### src/rtl/decode_issue_queue_pkg.sv
// Shared layout and helpers for the decode-to-execute issue queue.
// Entries are stored flat: CTRL | RS1 addr | RS2 addr | RS1 data | RS2 data.
package decode_issue_queue_pkg;

  localparam int ZERO_REG = 0;

  function automatic int clog2(input int n);
    int r;
    r = 0;
    while ((1 << r) < n) r++;
    return r;
  endfunction

  function automatic int ctrl_lsb();
    return 0;
  endfunction

  function automatic int rs1a_lsb(input int cw);
    return cw;
  endfunction

  function automatic int rs2a_lsb(input int cw, input int aw);
    return cw + aw;
  endfunction

  function automatic int rs1d_lsb(input int cw, input int aw);
    return cw + 2 * aw;
  endfunction

  function automatic int rs2d_lsb(
    input int cw,
    input int aw,
    input int xl
  );
    return cw + 2 * aw + xl;
  endfunction

  function automatic int entry_width(
    input int cw,
    input int aw,
    input int xl
  );
    return cw + 2 * aw + 2 * xl;
  endfunction

endpackage

### src/rtl/decode_issue_queue_entry.sv
// One queue slot: captured instruction plus write-back snoop on both sources.
// A write takes priority over snooping; a pushed operand forwards WB_DATA.
module decode_queue_entry
  import decode_issue_queue_pkg::*;
#(
  parameter int XLEN = 32,
  parameter int REG_ADDR_WIDTH = 5,
  parameter int CTRL_WIDTH = 64,
  localparam int EW = entry_width(CTRL_WIDTH, REG_ADDR_WIDTH, XLEN)
) (
  input  logic                      clk,
  input  logic                      rst,
  input  logic                      clear,
  input  logic                      write,
  input  logic                      consume,
  input  logic [EW-1:0]             write_data,
  input  logic                      wb_enable,
  input  logic [REG_ADDR_WIDTH-1:0] wb_address,
  input  logic [XLEN-1:0]           wb_data,
  output logic                      valid,
  output logic [EW-1:0]             data
);

  localparam int A1 = rs1a_lsb(CTRL_WIDTH);
  localparam int A2 = rs2a_lsb(CTRL_WIDTH, REG_ADDR_WIDTH);
  localparam int D1 = rs1d_lsb(CTRL_WIDTH, REG_ADDR_WIDTH);
  localparam int D2 = rs2d_lsb(CTRL_WIDTH, REG_ADDR_WIDTH, XLEN);
  localparam int AW = REG_ADDR_WIDTH;

  logic          valid_q;
  logic [EW-1:0] data_q;
  logic [EW-1:0] fwd_data;
  logic [EW-1:0] snoop_data;
  logic          wb_live;

  assign wb_live = wb_enable
    && (wb_address != AW'(ZERO_REG));

  always_comb begin
    fwd_data = write_data;
    if (wb_live && wb_address == write_data[A1+:AW])
      fwd_data[D1+:XLEN] = wb_data;
    if (wb_live && wb_address == write_data[A2+:AW])
      fwd_data[D2+:XLEN] = wb_data;
  end

  always_comb begin
    snoop_data = data_q;
    if (wb_live && wb_address == data_q[A1+:AW])
      snoop_data[D1+:XLEN] = wb_data;
    if (wb_live && wb_address == data_q[A2+:AW])
      snoop_data[D2+:XLEN] = wb_data;
  end

  always_ff @(posedge clk) begin
    if (rst) begin
      valid_q <= 1'b0;
      data_q  <= '0;
    end else if (clear) begin
      valid_q <= 1'b0;
    end else if (write) begin
      valid_q <= 1'b1;
      data_q  <= fwd_data;
    end else begin
      if (consume) valid_q <= 1'b0;
      if (valid_q && !consume) data_q <= snoop_data;
    end
  end

  assign valid = valid_q;
  assign data  = data_q;

endmodule

### src/rtl/decode_issue_queue.sv
// FWFT issue queue between decode and execute with write-back snooping.
// Outputs are zeroed while empty so a bubble behaves as a NOP.
module decode_issue_queue
  import decode_issue_queue_pkg::*;
#(
  parameter int XLEN = 32,
  parameter int REG_ADDR_WIDTH = 5,
  parameter int CTRL_WIDTH = 64,
  parameter int DEPTH = 2,
  localparam int PW = clog2(DEPTH),
  localparam int CW = PW + 1
) (
  input  logic                      CLK,
  input  logic                      RST,
  input  logic                      FLUSH,
  input  logic                      IN_VALID,
  output logic                      IN_READY,
  input  logic [CTRL_WIDTH-1:0]     IN_CTRL,
  input  logic [REG_ADDR_WIDTH-1:0] IN_RS1_ADDRESS,
  input  logic [REG_ADDR_WIDTH-1:0] IN_RS2_ADDRESS,
  input  logic [XLEN-1:0]           IN_RS1_DATA,
  input  logic [XLEN-1:0]           IN_RS2_DATA,
  input  logic                      WB_ENABLE,
  input  logic [REG_ADDR_WIDTH-1:0] WB_ADDRESS,
  input  logic [XLEN-1:0]           WB_DATA,
  output logic                      OUT_VALID,
  input  logic                      OUT_READY,
  output logic [CTRL_WIDTH-1:0]     OUT_CTRL,
  output logic [REG_ADDR_WIDTH-1:0] OUT_RS1_ADDRESS,
  output logic [REG_ADDR_WIDTH-1:0] OUT_RS2_ADDRESS,
  output logic [XLEN-1:0]           OUT_RS1_DATA,
  output logic [XLEN-1:0]           OUT_RS2_DATA,
  output logic [CW-1:0]             OCCUPANCY
);

  localparam int EW = entry_width(CTRL_WIDTH, REG_ADDR_WIDTH, XLEN);
  localparam int A1 = rs1a_lsb(CTRL_WIDTH);
  localparam int A2 = rs2a_lsb(CTRL_WIDTH, REG_ADDR_WIDTH);
  localparam int D1 = rs1d_lsb(CTRL_WIDTH, REG_ADDR_WIDTH);
  localparam int D2 = rs2d_lsb(CTRL_WIDTH, REG_ADDR_WIDTH, XLEN);
  localparam int C0 = ctrl_lsb();

  logic [PW-1:0] wptr_q;
  logic [PW-1:0] rptr_q;
  logic [CW-1:0] count_q;
  logic          push;
  logic          pop;
  logic          not_empty;
  logic [EW-1:0] in_data;
  logic [EW-1:0] head;
  logic [EW-1:0] ent_data [DEPTH];
  logic          ent_valid [DEPTH];

  assign IN_READY  = (count_q != CW'(DEPTH));
  assign not_empty = (count_q != '0) && ent_valid[rptr_q];
  assign OUT_VALID = not_empty;
  assign push      = IN_VALID && IN_READY && !FLUSH;
  assign pop       = not_empty && OUT_READY;
  assign OCCUPANCY = count_q;

  assign in_data = {IN_RS2_DATA, IN_RS1_DATA,
                    IN_RS2_ADDRESS, IN_RS1_ADDRESS,
                    IN_CTRL};

  for (genvar i = 0; i < DEPTH; i++) begin : g_ent
    decode_queue_entry #(
      .XLEN           (XLEN),
      .REG_ADDR_WIDTH (REG_ADDR_WIDTH),
      .CTRL_WIDTH     (CTRL_WIDTH)
    ) u_entry (
      .clk        (CLK),
      .rst        (RST),
      .clear      (FLUSH),
      .write      (push && wptr_q == PW'(i)),
      .consume    (pop && rptr_q == PW'(i)),
      .write_data (in_data),
      .wb_enable  (WB_ENABLE),
      .wb_address (WB_ADDRESS),
      .wb_data    (WB_DATA),
      .valid      (ent_valid[i]),
      .data       (ent_data[i])
    );
  end

  assign head = not_empty ? ent_data[rptr_q] : '0;

  assign OUT_CTRL        = head[C0+:CTRL_WIDTH];
  assign OUT_RS1_ADDRESS = head[A1+:REG_ADDR_WIDTH];
  assign OUT_RS2_ADDRESS = head[A2+:REG_ADDR_WIDTH];
  assign OUT_RS1_DATA    = head[D1+:XLEN];
  assign OUT_RS2_DATA    = head[D2+:XLEN];

  always_ff @(posedge CLK) begin
    if (RST || FLUSH) begin
      wptr_q  <= '0;
      rptr_q  <= '0;
      count_q <= '0;
    end else begin
      if (push) wptr_q <= wptr_q + 1'b1;
      if (pop)  rptr_q <= rptr_q + 1'b1;
      count_q <= count_q + CW'(push) - CW'(pop);
    end
  end

endmodule

### config.mk
export PLATFORM = ihp-sg13g2
export DESIGN_NAME = decode_issue_queue
export DESIGN_NICKNAME = d
export VERILOG_FILES = /design/src/rtl/decode_issue_queue_pkg.sv /design/src/rtl/decode_issue_queue_entry.sv /design/src/rtl/decode_issue_queue.sv
export SDC_FILE = /design/constraint.sdc
export NUM_CORES = 1
export LEC_CHECK = 0
export BUFFER_PORTS_ARGS = -buffer_cell sg13g2_buf_2
export CAP_MARGIN = 25
export CORE_ASPECT_RATIO = 1.75
export CORE_UTILIZATION = 40
export CTS_BUF_LIST = sg13g2_buf_4
export CTS_CLUSTER_SIZE = 7
export DETAILED_ROUTE_END_ITERATION = 7
export SYNTH_ARGS = -nofsm -noshare
export SYNTH_HDL_FRONTEND = slang
export SYNTH_HIERARCHICAL = 1
export SYNTH_SLANG_ARGS = --single-unit
### constraint.sdc
create_clock -name CLK -period 1.7 [get_ports CLK]
set_input_delay 0.34 -clock CLK [delete_from_list [all_inputs] [get_ports CLK]]
set_output_delay 0.34 -clock CLK [all_outputs]
set_load 0.02 [all_outputs]
==> flow_summary.ini, run 1 <==
[run_status]
status = complete, but fails checks
violations = negative setup slack

[clock_network]
h-tree-depth = 3
root_buffer = buf_4
cts_tree = done
clk_pin_slew_ps = 50
numCtsBuffers = 56
clock-sinks = 282
clk_path_buf_depth = 3
clk-insertion-delay-late_ps = 440

[worst_setup_path]
critPathSlowestCell = dfrbpq_2
start_kind = flop
required_ps = 1360
crit_type = flop to output port
path_cells = mux2_2 -> nand2_2 -> buf_8 -> buf_1 -> buf_4 -> nor2_2 -> buf_8
critical_path.max_fanout = 6
slowest_delay_ps = 220
arrival_ps = 1390
reg2reg_setup_slack_ps = -30
crit_top_cell = buf_8
crit_path_end_kind = output port

[pwr]
power.density_nw_per_um2 = 336.4
peakVddDrop_v = 0.008247
p_leak_nw = 2400
power_mw = 13.25

[timing]
period_minus_slack_ps = 1733
rsz0062_at_grt = yes
fanout_violations = 0
fin_crit_sh_pct = 102.0
fmax_mhz = 577.0
slew_viol_final = 0
fin_ws_ps = -33.24
worst_slew_pin_slew_ps = 286.1
fin_worst_skew_ps = 15.48
slew_headroom_pct = 88.59
setup_viol = 39
finalHoldViolCount = 0

[global_route]
grt_max_degree = 9
grt_pass1_wl_um = 115200
track_usage_pct = 10.60
antenna_found_initial = 0
grt_pass1_vias = 15725
grt.overflow.total = 0

[placed_design]
io_buffers = 322
dpl.hpwl_um = 63010
place_congestion = 0.5513

[flow_run]
cap_violations = 0

[detailed_routing]
drcViolationCount = 0
wl_per_cell_um = 28.80
via_per_inst = 5.716
wirelength_metal2_um = 41990
top_layer = Metal5
wl_metal4_um = 3174
wl_metal3_um = 33740
num_vias = 15668
wirelength_um = 78950
ant_nets = 0
drtPass1Iterations = 5
drtIter0Drc = 958

[finish]
layout.nets = 2890
final_core_util_pct = 53.38
syn_to_final_growth_pct = 32.39
diodes = 0
drive_above_1_share_pct = 26.92

[synthesis]
syn_avg_cell_area_um2 = 15.57
yosysTopAreaCellShare_pct = 46.44
syn_inst = 1910
ys_seq_area_share_pct = 46.44
synthFlopType = dfrbpq_1
synth_area_leaders = dfrbpq_1, a21oi_1, nand2_1
synthTopCellsByCount = nand2_1, a21oi_1, dfrbpq_1
ys_seq_elements = 282
synth_warnings = 5
netlist-cell-type-count = 34
syn_area_um2 = 29750
yosysTopAreaCell = dfrbpq_1
yosysMostFrequentCell = nand2_1

[floorplan]
die_w_um = 241.1
pin_count = 323
nWellTaps = 0
die_y_um = 395.8
std_cell_rows = 95
start_util_pct = 40.32
fp.coreArea_um2 = 73770
design.die.area_um2 = 95430

[hold_path]
hp-class = input port to flop
==> layout make-up <==
| cell class | count | area [um2] |
|---|---|---|
| fillers | 4213 | 34390 |
| flip-flops and latches | 282 | 13820 |
| multi-input cells | 1308 | 12670 |
| repair buffers | 639 | 9030 |
| tie cells | 282 | 2047 |
| clock buffers | 57 | 827.4 |
| inverters | 140 | 783.8 |
| clock inverters | 33 | 210.5 |
==> logic make-up (layout without fill, tap and decap cells) <==
family	Yosys count	in the layout	share of synthesized area [%]
other cells	3	282	0.07319
mux	2	2	0.1281
simple gates	705	705	19.93
flops	282	282	46.44
compound gates	565	565	19.81
buf+inv	317	869	11.86
xor+xnor	36	36	1.757
==> stage by stage <==
stage	setup slack (ps)	hold slack, ps	TNS (ps)	instances	area, um2
2_1_floorplan	204.0	275.5	0	2189	31770
3_3_place_gp	-123.3	284.1	-3234	2610	34750
3_5_place_dp	-143.1	287.8	-5518	2610	34750
4_1_cts	-63.21	48.32	-3867	2716	37520
5_1_grt	-162.7	7.222	-19580	2741	39380
6_report	-33.24	70.11	-397.1	2741	39380
==> routing by layer <==
layer / GRT usage, % / up-vias
Metal4: 0.2971 / 4
Metal3: 16.05 / 497
Metal1: - / 7997
Metal5: 0 / -
Metal2: 27.20 / 7170
==> cells in the final DEF, fill, tap and decap left out, drive strengths merged <==
master,count
buf,696
nand2,306
a21oi,292
tiehi,282
dfrbpq,282
nor2,213
inv,173
and2,139
a221oi,134
o21ai,128
xor2,34
a21o,10
or2,10
nand2b,10
nor4,8
nand3,6
nor3,4
and3,4
nand4,4
xnor2,2
mux2,2
nand3b,1
a22oi,1
==> worst max-delay path: cells and delay by family (launching register included) <==
kind / cells / cell delay (ps)
buffers and inverters: 4 / 380
DFF: 1 / 220
and+or+nand+nor: 2 / 190
muxes: 1 / 160
==> final timing paths <==
| check | depth (start not counted) | start | endpoint |
|---|---|---|---|
| hold / removal | 3 | IN_CTRL[5] | g_ent[1].u_entry/data[5]$_SDFFE_PP0P_ |
| hold reg to reg | 2 | g_ent[1].u_entry/data[63]$_SDFFE_PP0P_ | g_ent[1].u_entry/data[63]$_SDFFE_PP0P_ |
| setup reg to reg | 12 | rptr_q$_SDFFE_PP0P_ | g_ent[0].u_entry/data[97]$_SDFFE_PP0P_ |
| setup / recovery | 7 | rptr_q$_SDFFE_PP0P_ | OUT_RS2_ADDRESS[4] |
==> report_power, final <==
| group | switching [mW] | internal (mW) | total, mW |
|---|---|---|---|
| Combinational | 0.607 | 0.388 | 0.996 |
| Sequential | 0.0587 | 9.15 | 9.21 |
| Clock | 1.73 | 1.31 | 3.04 |
| Total | 2.39 | 10.9 | 13.2 |
==> state kept, by name, summed over array words and instances, names as in the netlist <==
register / count
g_ent.u_entry/valid: 2
OCCUPANCY: 2
rptr_q: 1
wptr_q: 1
g_ent.u_entry/data: 276
==> timing repair <==
item,CTS,global route
setup endpoints to repair,167,343
resized for setup,194,164
setup buffers,16,26
hold buffers,0,0
pin swaps,46,118
Note: power is estimated with default switching activity, not from simulation.
==> inputs of run 2 (changes only) <==
Settings changed: CORE_MARGIN set to 20, SLEW_MARGIN set to 20.
==> flow_summary.ini, run 2 (synthesized netlist as in run 1, its figures left out) <==
[detailed_routing]
via_per_inst = 5.755
ant_nets = 0
drcViolationCount = 0
drtIter0Drc = 1065
drtPass1Iterations = 5
wirelength_um = 78790
wl_per_cell_um = 28.73
num_vias = 15781

[clock_network]
clock-sinks = 282
cts_tree = done
h-tree-depth = 3
root_buffer = buf_4
clk-insertion-delay-late_ps = 430
numCtsBuffers = 55
cts_hold_buf = 0
clk_pin_slew_ps = 50
clk_path_buf_depth = 3

[finish]
design_area_um2 = 40650
syn_to_final_growth_pct = 36.66
largest_reg_flops = 276
fillers = 4066
diodes = 0
mostFrequentLayoutCell = nand2_1
mostFrequentLayoutCells = nand2_1, tiehi, dfrbpq_1
drive_above_1_share_pct = 29.21
layout.nets = 2892
layout.cells.non_filler = 2742

[global_route]
track_usage_pct = 10.19
grt_util_metal4_pct = 0.1543
grt.overflow.total = 0
antenna_found_initial = 0
grt-busiest-layer = Metal2
grt_use_metal3_pct = 15.77
grt_max_degree = 9
metal2_usage_pct = 25.98
grt_pass1_vias = 15731
grt_pass1_wl_um = 115700

[worst_setup_path]
r2r_end = g_ent[0].u_entry/data[100]$_SDFFE_PP0P_
reg2reg_from = rptr_q$_SDFFE_PP0P_
critical_path.max_fanout = 8
ff2ff_path_depth = 12
crit_start = rptr_q$_SDFFE_PP0P_
required_ps = 1360
reg2reg_setup_slack_ps = 0
start_kind = flop
crit_type = flop to output port
crit_path_end_kind = output port
arrival_ps = 1390

[floorplan]
design.die.area_um2 = 98640
die_w_um = 246.1
nWellTaps = 0
fp.coreArea_um2 = 73170
std_cell_rows = 94
start_util_pct = 40.66
die_y_um = 400.8
pin_count = 323

[placed_design]
dpl.hpwl_um = 62410
place_congestion = 0.5766
dpl-instance-area_um2 = 34960
place_inst = 2617
io_buffers = 322
preCtsSetupSlack_ps = -42.47

[flow_run]
cap_violations = 0

[pwr]
power.density_nw_per_um2 = 326.0
peakVddDrop_v = 0.006179
p_leak_nw = 2322

[timing]
fmax_mhz = 577.9
fin_ws_ps = -30.37
setup_viol = 9
worst_slew_pin_slew_ps = 259.8
fin_worst_skew_ps = 14.38
slew_viol_final = 0
finalHoldViolCount = 0
period_minus_slack_ps = 1730
fanout_violations = 0
rsz0062_at_grt = yes
slew_headroom_pct = 89.64
holdWs_ps = 85.97
fin_crit_sh_pct = 101.8

[hold_path]
holdPathStages = 3
hp-class = input port to flop
hp-start = IN_CTRL[50]
hold_end = g_ent[0].u_entry/data[50]$_SDFFE_PP0P_

[run_status]
violations = negative setup slack
status = complete, but fails checks
[run 2: changes by cell type in the layout (fill, tap and decap cells not counted), moves of 3 or more]
cell and delta:
buf_2 -16, nor2_2 -3, buf_1 -30, nor2_1 +3, buf_8 +59, buf_16 +8
buf_4 -18, a21oi_1 -34, a21oi_2 +34, inv_4 -4
[run 2: worst max path at each step]
stage,end,depth (start not counted)
after floorplan,g_ent[0].u_entry/data[13]$_SDFFE_PP0P_,9
after global placement,g_ent[0].u_entry/data[56]$_SDFFE_PP0P_,9
after detailed placement,g_ent[0].u_entry/data[72]$_SDFFE_PP0P_,9
after CTS,OUT_RS2_DATA[16],8
after global routing,OUT_RS1_DATA[26],8
final,OUT_RS1_DATA[26],8
[run 2: what timing repair did]
action                     in CTS  in global routing
resized for setup             285                203
setup endpoints to repair     153                335
setup buffers                  13                 25
pin swaps                      67                152
hold endpoints to repair        0                  0
[run 2: layer usage]
metal / up-vias / share of wire [%] / wire length (um)
Metal2: 7269 / 52 / 41280
Metal3: 498 / 44 / 34340
Metal1: 8011 / - / -
Metal4: 3 / 4.0 / 3131
Metal5: - / 0.043 / 34
[run 2: through the flow]
stage               utilization [%]  power, mW  TNS [ps]
detailed placement            47.78      10.27    -396.1
global route                  55.56      13.67    -18920
CTS                           52.63      13.20     -1636
global placement              47.78      10.26    -28.91
finish                        55.56      13.25    -76.27
floorplan                         -      9.854         0
[run 2: critical path: stages, from the launching register on]
cell and delay [ps]:
dfrbpq_2 200, mux2_2 160, nand2_2 80, buf_8 100
buf_16 80, buf_16 80, buf_8 70, nor2_2 80
buf_8 100
[run 2: where the power goes]
group          internal, mW  switching [mW]
clock                  1.30            1.69
combinational         0.441           0.605
sequential             9.15          0.0636
[run 2: layout make-up]
| class | instances | area [um2] | area share, % |
|---|---|---|---|
| flip-flops and latches | 282 | 13820 | 34.00 |
| multi-input cells | 1308 | 12840 | 31.57 |
| repair buffers | 642 | 10160 | 24.99 |
| tie cells | 282 | 2047 | 5.034 |
| clock buffers | 57 | 827.4 | 2.035 |
| inverters | 140 | 776.6 | 1.910 |
| clock inverters | 31 | 186.9 | 0.4597 |
